`src/rtl/dds_wave_gen.sv`:
```
// Phase-accumulator waveform source (saw / triangle / square / quarter-wave sine)
// with amplitude scaling and an offset-binary output through a fixed 4-clock pipeline.
module dds_wave_gen #(
    parameter int PHASE_W = 32,
    parameter int DATA_W  = 14,
    parameter int LUT_AW  = 8
) (
    input  logic               clk,
    input  logic               rst_n,
    input  logic               cfg_we,
    input  logic [1:0]         cfg_addr,
    input  logic [PHASE_W-1:0] cfg_wdata,
    input  logic               update,
    output logic [DATA_W-1:0]  dout,
    output logic               dout_valid
);

    localparam int                AMP_W    = 9;
    localparam logic [AMP_W-1:0]  AMP_FULL = 9'd256;
    localparam logic [DATA_W-1:0] MID      = {1'b1, {(DATA_W-1){1'b0}}};
    localparam int                LUT_N    = 2 ** LUT_AW;
    localparam real               PI       = 3.14159265358979323846;
    localparam real               LUT_PEAK = real'(2 ** (DATA_W - 1) - 1);

    typedef enum logic [1:0] {
        WAVE_SAW  = 2'd0,
        WAVE_TRI  = 2'd1,
        WAVE_SQR  = 2'd2,
        WAVE_SINE = 2'd3
    } wave_e;

    function automatic logic [AMP_W-1:0] amp_sat(input logic [AMP_W-1:0] raw);
        logic [AMP_W-1:0] res;
        if (raw > AMP_FULL) begin
            res = AMP_FULL;
        end else begin
            res = raw;
        end
        return res;
    endfunction

    // shadow and active configuration
    logic [PHASE_W-1:0] ftw_sh_r, pow_sh_r, ftw_r, pow_r;
    wave_e              wave_sh_r, wave_r;
    logic               en_sh_r, clr_sh_r, en_r;
    logic [AMP_W-1:0]   amp_sh_r, amp_r;

    logic [PHASE_W-1:0] ftw_nx_s, pow_nx_s;
    wave_e              wave_nx_s;
    logic               en_nx_s, clr_nx_s, clr_commit_s;
    logic [AMP_W-1:0]   amp_nx_s;

    // datapath: wave, amplitude and enable ride alongside each sample
    logic [PHASE_W-1:0] acc_r, ph_sum_s;
    logic [DATA_W:0]    ph_r;
    wave_e              wave1_r;
    logic [AMP_W-1:0]   amp1_r, amp2_r;
    logic               en1_r, en2_r, en3_r;
    logic [DATA_W-1:0]  s2_r, y3_r, dout_r;
    logic [3:0]         vld_sr_r;

    logic [DATA_W-1:0]           u_s, s_s;
    logic [LUT_AW-1:0]           lut_addr_s;
    logic [DATA_W-2:0]           lut_val_s;
    logic signed [DATA_W+AMP_W:0] prod_s;
    logic                        unused_s;

    // Quarter-wave table, sampled at bin centres so the folded quadrants meet without a repeated entry.
    logic [DATA_W-2:0] lut_s [LUT_N];
    for (genvar gi = 0; gi < LUT_N; gi++) begin : g_lut
        localparam int LUT_VAL = $rtoi(LUT_PEAK * $sin(PI / 2.0 * (gi + 0.5) / real'(LUT_N)) + 0.5);
        assign lut_s[gi] = LUT_VAL[DATA_W-2:0];
    end

    // Next shadow values; a write on the commit edge is forwarded into the active set.
    always_comb begin
        ftw_nx_s  = ftw_sh_r;
        pow_nx_s  = pow_sh_r;
        wave_nx_s = wave_sh_r;
        en_nx_s   = en_sh_r;
        clr_nx_s  = clr_sh_r;
        amp_nx_s  = amp_sh_r;
        if (cfg_we) begin
            case (cfg_addr)
                2'd0: ftw_nx_s = cfg_wdata;
                2'd1: pow_nx_s = cfg_wdata;
                2'd2: begin
                    wave_nx_s = wave_e'(cfg_wdata[1:0]);
                    en_nx_s   = cfg_wdata[2];
                    clr_nx_s  = cfg_wdata[3];
                end
                2'd3:    amp_nx_s = amp_sat(cfg_wdata[AMP_W-1:0]);
                default: ftw_nx_s = ftw_sh_r;
            endcase
        end else begin
            ftw_nx_s = ftw_sh_r;
        end
        clr_commit_s = update & clr_nx_s;
    end

    // Shadow register file and atomic commit into the active set.
    always_ff @(posedge clk) begin
        if (!rst_n) begin
            ftw_sh_r  <= {PHASE_W{1'b0}};
            pow_sh_r  <= {PHASE_W{1'b0}};
            wave_sh_r <= WAVE_SAW;
            en_sh_r   <= 1'b0;
            clr_sh_r  <= 1'b0;
            amp_sh_r  <= AMP_FULL;
            ftw_r     <= {PHASE_W{1'b0}};
            pow_r     <= {PHASE_W{1'b0}};
            wave_r    <= WAVE_SAW;
            en_r      <= 1'b0;
            amp_r     <= AMP_FULL;
        end else begin
            ftw_sh_r  <= ftw_nx_s;
            pow_sh_r  <= pow_nx_s;
            wave_sh_r <= wave_nx_s;
            en_sh_r   <= en_nx_s;
            clr_sh_r  <= update ? 1'b0 : clr_nx_s;
            amp_sh_r  <= amp_nx_s;
            if (update) begin
                ftw_r  <= ftw_nx_s;
                pow_r  <= pow_nx_s;
                wave_r <= wave_nx_s;
                en_r   <= en_nx_s;
                amp_r  <= amp_nx_s;
            end
        end
    end

    // Phase offset, waveform shaping and amplitude product.
    always_comb begin
        ph_sum_s   = acc_r + pow_r;
        lut_addr_s = ph_r[DATA_W-1] ? ~ph_r[DATA_W-2 -: LUT_AW] : ph_r[DATA_W-2 -: LUT_AW];
        lut_val_s  = lut_s[lut_addr_s];
        u_s        = MID;
        s_s        = {DATA_W{1'b0}};
        case (wave1_r)
            WAVE_SAW: u_s = ph_r[DATA_W:1];
            WAVE_TRI: u_s = ph_r[DATA_W] ? ~ph_r[DATA_W-1:0] : ph_r[DATA_W-1:0];
            WAVE_SQR: u_s = ph_r[DATA_W] ? {DATA_W{1'b0}} : {DATA_W{1'b1}};
            default:  u_s = MID;
        endcase
        if (wave1_r == WAVE_SINE) begin
            s_s = ph_r[DATA_W] ? ({DATA_W{1'b0}} - {1'b0, lut_val_s}) : {1'b0, lut_val_s};
        end else begin
            s_s = u_s - MID;
        end
        prod_s   = $signed(s2_r) * $signed({1'b0, amp2_r});
        unused_s = ^{ph_sum_s[PHASE_W-DATA_W-2:0], prod_s[DATA_W+AMP_W:DATA_W+AMP_W-1],
                     prod_s[AMP_W-2:0]};
    end

    // Accumulator and the four sample stages.
    always_ff @(posedge clk) begin
        if (!rst_n) begin
            acc_r    <= {PHASE_W{1'b0}};
            ph_r     <= {(DATA_W+1){1'b0}};
            wave1_r  <= WAVE_SAW;
            amp1_r   <= AMP_FULL;
            amp2_r   <= AMP_FULL;
            en1_r    <= 1'b0;
            en2_r    <= 1'b0;
            en3_r    <= 1'b0;
            s2_r     <= {DATA_W{1'b0}};
            y3_r     <= {DATA_W{1'b0}};
            dout_r   <= MID;
            vld_sr_r <= 4'b0000;
        end else begin
            if (clr_commit_s) begin
                acc_r <= {PHASE_W{1'b0}};
            end else if (en_r) begin
                acc_r <= acc_r + ftw_r;
            end
            ph_r     <= ph_sum_s[PHASE_W-1 -: DATA_W+1];
            wave1_r  <= wave_r;
            amp1_r   <= amp_r;
            en1_r    <= en_r;
            s2_r     <= s_s;
            amp2_r   <= amp1_r;
            en2_r    <= en1_r;
            y3_r     <= prod_s[DATA_W+AMP_W-2:AMP_W-1];
            en3_r    <= en2_r;
            dout_r   <= en3_r ? (y3_r + MID) : MID;
            vld_sr_r <= {vld_sr_r[2:0], 1'b1};
        end
    end

    assign dout       = dout_r;
    assign dout_valid = vld_sr_r[3];

endmodule
```
`config.mk`:
```
export PLATFORM = asap7
export DESIGN_NAME = dds_wave_gen
export DESIGN_NICKNAME = d
export VERILOG_FILES = /design/src/rtl/dds_wave_gen.sv
export SDC_FILE = /design/constraint.sdc
export NUM_CORES = 1
export LEC_CHECK = 0
export ABC_AREA = 1
export BUFFER_PORTS_ARGS = -buffer_cell BUFx2_ASAP7_75t_R
export CAP_MARGIN = 30
export CELL_PAD_IN_SITES_DETAIL_PLACEMENT = 0
export CELL_PAD_IN_SITES_GLOBAL_PLACEMENT = 1
export CORE_MARGIN = 1
export CORE_UTILIZATION = 46
export CORNER = TC
export CTS_BUF_LIST = BUFx4_ASAP7_75t_R BUFx8_ASAP7_75t_R
export DETAILED_ROUTE_END_ITERATION = 12
export PLACE_DENSITY_LB_ADDON = 0.1
export SKIP_LAST_GASP = 1
export SLEW_MARGIN = 20
export SYNTH_ARGS = -nofsm -noshare
export SYNTH_HDL_FRONTEND = slang
export SYNTH_SLANG_ARGS = --single-unit
```
`constraint.sdc`:
```
# times in ps, capacitances in fF
create_clock -name clk -period 620 [get_ports clk]
set_input_delay 62 -clock clk [delete_from_list [all_inputs] [get_ports clk]]
set_output_delay 62 -clock clk [all_outputs]
set_load 1 [all_outputs]
```
After elaboration in Yosys (flattened, before gate mapping)
Memories as Yosys holds them, arrays and structs flattened.
Index checks and enable logic that the tools add are counted.
{ "op_classes": {"add_sub_neg": 5, "div": 0, "eq_ne": 6, "n_reduce_logical": 5, "mul": 1, "n_lt_le_gt_ge": 2, "n_mux": 22, "n_shift": 0, "bitwise": 5} }
{ "op_table": {"columns": ["operator", "count"], "rows": [
  ["2-to-1 mux 32 bit", 4],
  ["adder 32 bit", 2],
  ["2-to-1 mux 14 bit", 4],
  ["one-hot mux 14 bit (3 select lines)", 1],
  ["2-to-1 mux 9 bit", 3],
  ["2-to-1 mux 13 bit", 2],
  ["multiplier 14 x 10 -> 22 bit", 1],
  ["adder 14 bit, second input constant", 1],
  ["inverter 14 bit", 1],
  ["subtractor 1 x 13 -> 14 bit, first input constant", 1],
  ["subtractor 14 bit, second input constant", 1],
  ["greater-or-equal comparator 9 bit, second input constant", 1],
  ["greater-than comparator 9 bit, second input constant", 1],
  ["inverter 8 -> 9 bit", 1],
  ["equality test 2 bit, second input constant", 4],
  ["2-to-1 mux 8 bit", 1],
  ["inverter 8 bit", 1],
  ["2-to-1 mux 1 bit", 5],
  ["equality test 2 x 1 -> 1 bit, second input constant", 2],
  ["logical NOT 2 bit", 2],
  ["2-to-1 mux 2 bit", 2],
  ["OR reduction 2 bit", 2],
  ["AND reduction 2 bit", 1],
  ["bitwise AND 1 bit", 1],
  ["inverter 1 bit", 1]
]} }
{ "totals": {"latch_bits": 0, "in_bits": 38, "memories": 1, "ramBits": 0, "wordCells": 71, "ff_bits": 269, "out_inout_bits": 15, "mem_bits_ro": 3328} }
{ "memory_table": {"columns": ["name", "depth", "word_bits", "rd", "rd_ports_with_merged_regs", "wr", "line", "rtl"], "rows": [
  ["(name not given)", 256, 13, 1, 0, 0, "136", "lut_val_s = lut_s[lut_addr_s];"]
]} }

Longest topological paths before layout
Gate-level depths: netlist of run 1.
{ "logic_depth": {"ltp_word": 9, "depth_mapped": 22, "ltp_nobuf": 21} }

Worst setup path after synthesis of run 1
OpenSTA, ideal clock, no wires.
{ "synth_path": {"path_kind": "register to register", "startpoint": "reg amp2_r[3]", "endpoint": "reg y3_r[9]", "path_slack_ps": -46.5, "path_stages_with_launch": 21, "period_less_slack_ps": 666.5, "path_buffers": 2, "arrival_time_ps": 646.0, "cell_sequence": "DFFHQNx1 -> BUFx2 -> BUFx2 -> NOR2x1 -> FAx1 -> INVx1 -> FAx1 -> INVx1 -> FAx1 -> INVx1 -> FAx1 -> INVx1 -> FAx1 -> XOR2x2 -> AND3x1 -> AO21x1 -> AOI21x1 -> OAI21x1 -> AOI21x1 -> AND2x2 -> NOR2x1"} }
{ "synth_via": {"elab_chain_len": 1} }
{ "synth_lines": {"columns": ["element", "line", "rtl"], "rows": [
  ["from (decl)", "57", "logic [AMP_W-1:0] amp1_r, amp2_r;"],
  ["from (signal assigned)", "181", "amp2_r <= amp1_r;"],
  ["multiplier 14 x 10 -> 22 bit", "150", "prod_s = $signed(s2_r) * $signed({1'b0, amp2_r});"],
  ["to (signal assigned)", "167", "y3_r <= {DATA_W{1'b0}};"],
  ["to (signal assigned)", "183", "y3_r <= prod_s[DATA_W+AMP_W-2:AMP_W-1];"],
  ["to (decl)", "59", "logic [DATA_W-1:0] s2_r, y3_r, dout_r;"]
]} }
No other way between the ends.
A chain may end at the register's enable or synchronous reset.

Final worst setup path of run 1
{ "layout_path": {"startpoint": "reg amp2_r[2]", "endpoint": "reg y3_r[12]"} }
Same word-level chain as after synthesis.

==> impl_metrics.tcl, run 1 <==
set metrics [dict create \
    top_layer_used "M5" \
    fp.dieH_um 28.1 \
    rsz0062_at_grt "true" \
    nNetsFinal 2917 \
    whs_ps 7.51 \
    tightest_slew_ps 202 \
    initial_core_util_pct 46.3 \
    ios 53 \
    status "complete, but fails checks" \
    area_growth_pct 8.25 \
    row_count 96 \
    max_cap_violations 0 \
    syn_nets 2820 \
    fp.coreArea_um2 675 \
    grt_overflow 0 \
    async_flop_share_pct 0 \
    regArea_um2 78.4 \
    crit_path_max_fanout 4 \
    fmax_mhz 1550 \
    holdPathEnd "ftw_sh_r[19]$_SDFF_PN0_" \
    cts_made_buffers 36 \
    crit_arrival_ps 710 \
    grt_pass1_wl_um 10500 \
    max-clock-path-buffers 3 \
    yosysSeqAreaShare_pct 25.1 \
    yosys_register_bits 269 \
    finalMaxSlewViolations 0 \
    setup_violations 9 \
    cts_tree "built" \
    r2r_end "y3_r[12]$_SDFF_PN0_" \
    drc_errors 0 \
    violations "setup timing" \
    grt_pass1_vias 20443 \
    mappedNetlistArea_um2 313 \
    period_needed_ps 643 \
    cts_root_buffer "BUFx8" \
    path_class "reg -> reg" \
    ir_worst_vdd_uv 1990 \
    reg2reg_slack_ps -23 \
    viasPerCell 7.04 \
    synth_cell_types 40 \
    wl_m2_um 2710 \
    synthFlopType "DFFHQNx1" \
    grt_use_total_pct 10.3 \
    cp-end-kind "flip-flop" \
    yosys.area.top_type "DFFHQNx1" \
    multiInputGateArea_um2 204 \
    synth.most_common_cell "INVx1" \
    grt_max_degree 77 \
    antenna_cells 0 \
    wl_m3_um 3440 \
    reg2reg_depth 21 \
    synth_cells 2688 \
    synth_area_per_cell_um2 0.116 \
    yosysWarnings 1 \
    dp_hpwl_um 5160 \
    fin_worst_skew_ps 7.85 \
    final.fill_count 3708 \
    hold_path_depth 3 \
    drive_gt1_share_pct 30.7 \
    cts.htree.levels 2 \
    gp_congestion 0.616 \
    insertion_delay_ps 85 \
    clock-sinks 269 \
    worstSetupStartpointType "flip-flop" \
    yosysTopAreaCellShare_pct 25.1 \
    die_w_um 28.1 \
    hold_viol_final 0 \
    min_from "cfg_wdata[19]" \
    die_area_um2 788 \
    fin_ws_ps -23.3 \
    p_per_area_mw_per_mm2 6180 \
    wl_per_cell_um 2.22 \
    hold_class "in -> reg" \
    port_buffers 52 \
    final_area_um2 338 \
    maxSlewHeadroom_pct 36.8 \
    path_clk_slew_ps 15 \
    p_leak_nw 310 \
    wl_m4_um 480 \
    drt-pass1-iter-count 4 \
    cp_data_required_time_ps 686 \
    vias 21473 \
    drt_iter0_drc 440 \
    drt_wl_total_um 6760 \
    timing.final.crit_share_pct 104 \
    synth_common_cells "INVx1, NOR2x1, DFFHQNx1" \
    reg2reg_from "amp2_r[2]$_SDFF_PN0_" \
    antenna_left 0 \
    synth_area_leaders "DFFHQNx1, NOR2x1, AOI21x1" \
    postPlaceCellArea_um2 323 \
]
-- worst max-delay path: stages, from the launching register on --
cell      delay [ps]
DFFHQNx1          60
BUFx3             26
XOR2x2            29
AND2x4            20
OR3x1             34
INVx2             24
FAx1              47
INVx1             18
FAx1              39
INVx1             19
FAx1              55
INVx1             19
FAx1              63
XOR2x2            49
AND2x4            23
INVx2              6
OA21x2            21
AND2x2            23
INVx1             11
AOI21x1           13
OAI21x1           12
AOI21x1           12
-- layout make-up --
| type | count | area share, % |
|---|---|---|
| clock buffers | 54 | 2.55 |
| clock inverters | 7 | 0.228 |
| inverters | 411 | 5.38 |
| multi-input cells | 1834 | 60.2 |
| flip-flops and latches | 269 | 23.2 |
| well taps | 241 | 2.08 |
| repair buffers | 233 | 6.39 |
-- cell usage in the layout (no fill, tap or decap), types with 13 or more instances in the layout --
cell,synthesis,routed
FAx1,94,94
AO22x1,14,14
DFFHQNx1,269,269
INVx1,403,396
AO221x1,18,18
OR3x1,33,33
XNOR2x2,35,35
AND3x1,41,41
OA22x2,13,13
XOR2x2,129,129
BUFx8,0,43
NAND2x1,215,215
BUFx2,152,63
INVx2,8,18
AND2x2,145,138
AO21x1,210,208
BUFx6f,3,30
BUFx3,15,138
AOI21x1,189,189
OA21x2,139,139
NOR2x1,321,308
NOR2x2,8,21
OA211x2,53,53
OAI21x1,114,114
-- kinds of logic (layout without fill, tap and decap cells) --
group | Yosys count | count (layout) | synth area share, %
XOR/XNOR | 164 | 164 | 8.41
AO/OA/AOI/OAI | 774 | 774 | 26.9
flip-flops | 269 | 269 | 25.1
AND/OR/NAND/NOR | 799 | 799 | 23.2
buffers and inverters | 585 | 705 | 10.1
adder cells (fa/ha/maj) | 97 | 97 | 6.26
-- timing repair --
action,in CTS,in global routing
endpoints found under the setup margin,10,12
setup buffers,19,22
resized for setup,3,21
hold endpoints to repair,10,1
gates cloned,0,1
pin swaps,26,59
hold buffers,10,1
-- registers in the layout, indices dropped and copies added, names as in the netlist, 9 cells and up --
| signal | count |
|---|---|
| amp_r | 9 |
| y3_r | 14 |
| pow_r | 32 |
| ftw_sh_r | 32 |
| amp1_r | 9 |
| ph_r | 15 |
| s2_r | 14 |
| dout | 14 |
| ftw_r | 32 |
| amp_sh_r | 9 |
| acc_r | 32 |
| pow_sh_r | 32 |
| amp2_r | 9 |
-- stage by stage --
step / utilization (%) / setup slack, ps / total power, W / cells / setup TNS, ps
3_3_place_gp: 47.8 / -33.8 / 0.00163 / 2933 / -152
5_1_grt: 50.2 / -48.7 / 0.00216 / 3049 / -479
6_report: 50.2 / -23.3 / 0.00209 / 3049 / -147
3_5_place_dp: 47.8 / -38.6 / 0.00163 / 2933 / -203
2_1_floorplan: - / -12.8 / 0.00150 / 2688 / -27.6
4_1_cts: 49.6 / -14.6 / 0.00209 / 3023 / -80.0
-- routing by layer --
| metal | track usage (%) | vias up |
|---|---|---|
| M2 | 24.0 | 11945 |
| M3 | 21.9 | 865 |
| M5 | 1.65 | 0 |
| M6 | 0 | 0 |
| M4 | 2.03 | 124 |
| M7 | 0 | - |
| M1 | - | 8539 |
-- worst max-delay path by stage --
stage | start | endpoint | cells after the start
3_5_place_dp | amp2_r[6]$_SDFF_PN0_ | y3_r[13]$_SDFF_PN0_ | 19
2_1_floorplan | amp2_r[1]$_SDFF_PN0_ | y3_r[9]$_SDFF_PN0_ | 19
5_1_grt | amp2_r[2]$_SDFF_PN0_ | y3_r[12]$_SDFF_PN0_ | 21
4_1_cts | amp2_r[5]$_SDFF_PN0_ | y3_r[12]$_SDFF_PN0_ | 20
6_report | amp2_r[2]$_SDFF_PN0_ | y3_r[12]$_SDFF_PN0_ | 21
3_3_place_gp | amp2_r[6]$_SDFF_PN0_ | y3_r[13]$_SDFF_PN0_ | 19
-- report_power, final --
| part | switching, W | internal (W) | total (W) | leakage, nW |
|---|---|---|---|---|
| combinational | 0.000609 | 0.000413 | 0.00102 | 238 |
| clock | 0.000191 | 0.000269 | 0.000460 | 12.2 |
| sequential | 0.0000403 | 0.000570 | 0.000611 | 60.2 |
| total | 0.000840 | 0.00125 | 0.00209 | 310 |
Power figures use the tool's default switching activity.
==> run 2, diff against run 1 <==
--- a/config.mk
+++ b/config.mk
@@ -18,2 +18,3 @@
 export PLACE_DENSITY_LB_ADDON = 0.1
+export SETUP_SLACK_MARGIN = 10.0
 export SKIP_LAST_GASP = 1
==> constraint.sdc (replaced) <==
# times in ps, capacitances in fF
create_clock -name clk -period 620 [get_ports clk]
set_input_delay 0 -clock clk [delete_from_list [all_inputs] [get_ports clk]]
set_output_delay 0 -clock clk [all_outputs]
set_load 1 [all_outputs]
==> run 2 against run 1 <==
  * The run still ends with setup timing unresolved
  * Clock skew fell by 0.68 ps
  * Routed wire length rose by 2.4%
  * Die area did not move
  * Largest power group unchanged
==> impl_metrics.tcl, run 2 (synthesis results as in run 1) <==
set metrics [dict create \
    status "complete, but fails checks" \
    violations "setup timing" \
    maxSlewHeadroom_pct 25.7 \
    regArea_um2 78.5 \
    fin_worst_skew_ps 7.17 \
    die_w_um 28.1 \
    antenna_cells 0 \
    drive_gt1_share_pct 33.9 \
    worstSetupStartpointType "flip-flop" \
    viasPerCell 7.08 \
    postPlaceCellArea_um2 323 \
    row_count 96 \
    p_per_area_mw_per_mm2 6050 \
    drt_iter0_drc 458 \
    final.fill_count 3856 \
    tightest_slew_ps 238 \
    antenna_left 0 \
    grt_pass1_vias 21346 \
    die_area_um2 788 \
    hold_viol_final 0 \
    rsz0062_at_grt "true" \
    clock_power_share_pct 21.5 \
    multiInputGateArea_um2 204 \
    fmax_mhz 1570 \
    finalMaxSlewViolations 0 \
    cts_root_buffer "BUFx8" \
    cp-end-kind "flip-flop" \
    power_frac_seq_pct 29.1 \
    ir_worst_vdd_uv 1670 \
    path_class "reg -> reg" \
    place_ws_ps -32.9 \
    timing.final.crit_share_pct 103 \
    drt-pass1-iter-count 4 \
    grt_use_total_pct 10.6 \
    gp_congestion 0.608 \
    fin_ws_ps -16.8 \
    p_leak_nw 319 \
    final_cell_mix "INVx1, NOR2x1, DFFHQNx1" \
    area_growth_pct 11.1 \
    fp.dieH_um 28.1 \
    fp.coreArea_um2 675 \
    cts_tree "built" \
    dp_hpwl_um 5140 \
    initial_core_util_pct 46.3 \
    wl_per_cell_um 2.18 \
    crit_path_max_fanout 7 \
    crit_arrival_ps 703 \
    path_clk_slew_ps 14 \
    nNetsFinal 3045 \
    final_area_um2 347 \
    max_cap_violations 0 \
    final_core_util_pct 51.5 \
    clock-sinks 269 \
    power_switching_w 0.000843 \
    cts_made_buffers 35 \
    grt_max_degree 84 \
    hold_class "in -> reg" \
    grt_overflow 0 \
    insertion_delay_ps 84 \
    p_int_w 0.00126 \
    cp_data_required_time_ps 686 \
    ios 53 \
    swShare_pct 40.1 \
    port_buffers 52 \
    period_needed_ps 637 \
    grt_pass1_wl_um 10900 \
    drc_errors 0 \
    vias 22493 \
    max-clock-path-buffers 3 \
    cts.htree.levels 2 \
    comb_power_share_pct 49.4 \
    drt_wl_total_um 6920 \
    fin_total_pwr_w 0.00210 \
    final_common_cell "INVx1" \
    setup_violations 9 \
]
run 2: cell count changes in the layout (fill, tap and decap cells not counted), sizes merged:
| cell | delta |
|---|---|
| BUF | +128 |
| INV | +1 |
| CKINVDC | -1 |
run 2: final cells by class:
class | instances | area share [%]
well taps | 241 | 2.02
clock buffers | 53 | 2.44
inverters | 411 | 5.24
flip-flops and latches | 269 | 22.6
clock inverters | 7 | 0.139
multi-input cells | 1834 | 58.7
repair buffers | 362 | 8.87
run 2: power by group through the flow:
stage	Sequential, W	Clock (W)	Combinational (W)
detailed placement	0.000627	0	0.00100
global placement	0.000627	0	0.00100
global route	0.000614	0.000479	0.00108
finish	0.000612	0.000451	0.00104
CTS	0.000612	0.000459	0.00103
floorplan	0.000616	0	0.000882
run 2: path summary, 6_finish.rpt:
check	startpoint	end	slack [ps]	cells past startpoint
worst min register to register	en1_r$_SDFF_PN0_	en2_r$_SDFF_PN0_	45	1
worst max-delay path	amp2_r[3]$_SDFF_PN0_	y3_r[12]$_SDFF_PN0_	-17	21
worst min-delay path	cfg_wdata[22]	ftw_sh_r[22]$_SDFF_PN0_	5	6
worst max register to register	amp2_r[3]$_SDFF_PN0_	y3_r[12]$_SDFF_PN0_	-17	21
run 2: repair_timing:
| action | in CTS | in global routing |
|---|---|---|
| gates resized for setup | 14 | 14 |
| pin swaps | 52 | 64 |
| setup endpoints to repair | 11 | 12 |
| hold buffers | 150 | 0 |
| endpoints found under the hold margin | 151 | 0 |
| setup buffers | 26 | 5 |
| gates cloned | 1 | 0 |
run 2: critical path, stage by stage, from the launching register on:
cell      delay [ps]
DFFHQNx1          63
BUFx6f            30
BUFx12f           22
NOR2x2            11
FAx1              42
INVx1             18
FAx1              41
INVx1             18
FAx1              40
INVx1             18
FAx1              38
INVx1             19
FAx1              78
XOR2x2            44
AO21x1            28
AO21x1            24
INVx1             11
AND2x2            25
INVx2              8
AOI21x1           14
OAI21x1           12
AOI21x1           11
run 2: layer usage:
metal,wire [um],vias up,global-route usage (%)
M1,-,8795,-
M4,534,133,2.07
M5,137,0,1.65
M2,2700,12539,24.8
M3,3540,1026,22.6
M6,0,0,0
M7,0,-,0
run 2: stage by stage:
stage          cells  TNS, ps  hold WS (ps)
3_3_place_gp    2936     -133          30.1
3_5_place_dp    2936     -193          30.7
4_1_cts         3172    -54.8         0.440
6_report        3177    -84.1          4.74
2_1_floorplan   2688    -27.7         -10.6
5_1_grt         3177     -429          1.99
==> run 3, diff against run 2 <==
- CELL_PAD_IN_SITES_DETAIL_PLACEMENT: 0 -> 1
- CELL_PAD_IN_SITES_GLOBAL_PLACEMENT: 1 -> 2
- CORE_UTILIZATION: 46 -> 38
- SKIP_CTS_REPAIR_TIMING: default -> 1
- clock period: 620 -> 560 ps (I/O delays scaled with it)
==> run 3 against run 2 <==
  * The flow still finishes with violations (setup timing)
  * Final area grew 2.1%
  * Worst hold slack lost 1.5 ps
  * Power grew 12%
  * Largest cell class unchanged
  * Clock skew grew 1.5 ps
  * Sequential share of layout area shrank 0.47 points
  * Flip-flop and latch count is the same
  * First-iteration DRC count shrank 50%
  * Critical path depth grew 1
  * Global-route usage shrank 0.86 points
  * Critical path type unchanged
  * Utilization shrank 7.8 points
  * Clock power grew 12%
==> impl_metrics.tcl, run 3 (synthesis results as in run 1) <==
set metrics [dict create \
    place_ws_ps -97.2 \
    grt_pass1_wl_um 11600 \
    p_per_area_mw_per_mm2 6660 \
    cts.htree.levels 2 \
    holdPathEnd "amp_sh_r[8]$_SDFF_PN1_" \
    drt_iter0_drc 229 \
    vias 22702 \
    nNetsFinal 3108 \
    regArea_um2 78.5 \
    fp.dieH_um 30.7 \
    cts_made_buffers 37 \
    maxSlewHeadroom_pct 30.9 \
    reg2reg_from "s2_r[13]$_SDFF_PN0_" \
    fp.coreArea_um2 811 \
    cp_data_required_time_ps 628 \
    p_int_w 0.00140 \
    period_needed_ps 640 \
    dp_hpwl_um 5820 \
    rsz0062_at_grt "true" \
    final.fill_count 5476 \
    cts_root_buffer "BUFx8" \
    gp_congestion 0.595 \
    fmax_mhz 1560 \
    drc_errors 0 \
    ir_worst_vdd_uv 2170 \
    clock-sinks 269 \
    worstSetupStartpointType "flip-flop" \
    hold_path_depth 5 \
    max_cap_violations 0 \
    port_buffers 52 \
    drt-pass1-iter-count 5 \
    die_w_um 30.7 \
    multiInputGateArea_um2 204 \
    clock_power_share_pct 21.4 \
    comb_power_share_pct 50.0 \
    wl_per_cell_um 2.38 \
    setup_tns_ps -766 \
    viasPerCell 6.96 \
    fin_ws_ps -80.4 \
    area_growth_pct 13.5 \
    timing.final.crit_share_pct 114 \
    insertion_delay_ps 87 \
    drive_gt1_share_pct 35.3 \
    tightest_slew_ps 221 \
    min_from "cfg_addr[0]" \
    fin_worst_skew_ps 8.69 \
    setup_violations 13 \
    swShare_pct 40.7 \
    drt_wl_total_um 7760 \
    die_area_um2 942 \
    path_clk_slew_ps 15 \
    row_count 105 \
    antenna_left 0 \
    status "complete, but fails checks" \
    hold_class "in -> reg" \
    violations "setup timing" \
    p_leak_nw 332 \
    grt_pass1_vias 21629 \
    crit_path_max_fanout 5 \
    hold_viol_final 0 \
    reg2reg_depth 22 \
    cts_tree "built" \
    r2r_end "y3_r[12]$_SDFF_PN0_" \
    grt_use_total_pct 9.70 \
    finalMaxSlewViolations 0 \
    path_class "reg -> reg" \
    final_common_cell "INVx1" \
    cp-end-kind "flip-flop" \
    antenna_cells 0 \
    ios 53 \
    initial_core_util_pct 38.5 \
    grt_max_degree 84 \
    final_cell_mix "INVx1, NOR2x1, DFFHQNx1" \
    max-clock-path-buffers 3 \
    power_frac_seq_pct 28.6 \
    reg2reg_slack_ps -80 \
    fin_total_pwr_w 0.00236 \
    crit_arrival_ps 708 \
    grt_overflow 0 \
    power_switching_w 0.000961 \
]
[run 3: cell types whose count changed in the layout (fill, tap and decap cells not counted), moves of 3 or more]
cell,change
INVx3,+3
BUFx6f,+11
BUFx2,+7
INVx1,-3
BUFx3,+40
BUFx8,-3
[run 3: metrics by stage]
| stage | hold slack (ps) | instances | utilization [%] | area [um^2] |
|---|---|---|---|---|
| after floorplan | -10.6 | 2688 | - | 314 |
| after global placement | 30.4 | 3002 | 40.4 | 328 |
| after detailed placement | 31.0 | 3002 | 40.4 | 328 |
| after CTS | -67.5 | 3064 | 41.6 | 337 |
| after global routing | 0.198 | 3262 | 43.7 | 355 |
| final | 3.20 | 3262 | 43.7 | 355 |
[run 3: worst max path at each step]
| stage | from | end | slack [ps] | cells past startpoint |
|---|---|---|---|---|
| final | s2_r[13]$_SDFF_PN0_ | y3_r[12]$_SDFF_PN0_ | -80 | 22 |
| after global routing | s2_r[13]$_SDFF_PN0_ | y3_r[12]$_SDFF_PN0_ | -106 | 22 |
| after CTS | amp2_r[4]$_SDFF_PN0_ | y3_r[12]$_SDFF_PN0_ | -96 | 21 |
| after detailed placement | s2_r[13]$_SDFF_PN0_ | y3_r[13]$_SDFF_PN0_ | -97 | 19 |
| after global placement | s2_r[13]$_SDFF_PN0_ | y3_r[13]$_SDFF_PN0_ | -93 | 19 |
| after floorplan | amp2_r[1]$_SDFF_PN0_ | y3_r[9]$_SDFF_PN0_ | -68 | 19 |
[run 3: cell type report]
class                      count  share of cell area, %
multi-input combinational   1834                   57.5
sequential                   269                   22.1
timing repair buffer         423                   10.5
inverter                     411                   5.15
clock buffer                  52                   2.30
tap                          263                   2.16
clock inverter                10                  0.349
[run 3: power groups by stage]
stage                     Combinational (W)  Sequential (W)  Clock [W]
after floorplan                    0.000977        0.000682          0
after global placement              0.00114        0.000693          0
after detailed placement            0.00114        0.000694          0
after CTS                           0.00115        0.000677   0.000514
after global routing                0.00123        0.000679   0.000536
final                               0.00118        0.000676   0.000504
[run 3: routing by layer]
layer / wire length [um] / track usage, % / vias up
M3: 4020 / 21.1 / 665
M5: 109 / 1.26 / 0
M4: 378 / 1.56 / 100
M7: 0 / 0 / -
M2: 3250 / 22.7 / 13017
M6: 0 / 0 / 0
M1: - / - / 8920
[run 3: worst max-delay path, cell delays in order (launching register included)]
cell and delay, ps:
DFFHQNx1 52, BUFx6f 25, BUFx6f 20, NOR2x2 15, XNOR2x2 40, XNOR2x2 34
FAx1 41, INVx1 19, FAx1 44, INVx1 19, FAx1 50, INVx1 20
FAx1 57, BUFx3 30, XOR2x2 32, AND2x4 23, INVx2 6, OA21x2 22
INVx1 8, AO21x1 26, INVx1 13, OAI21x1 12, AOI21x1 12
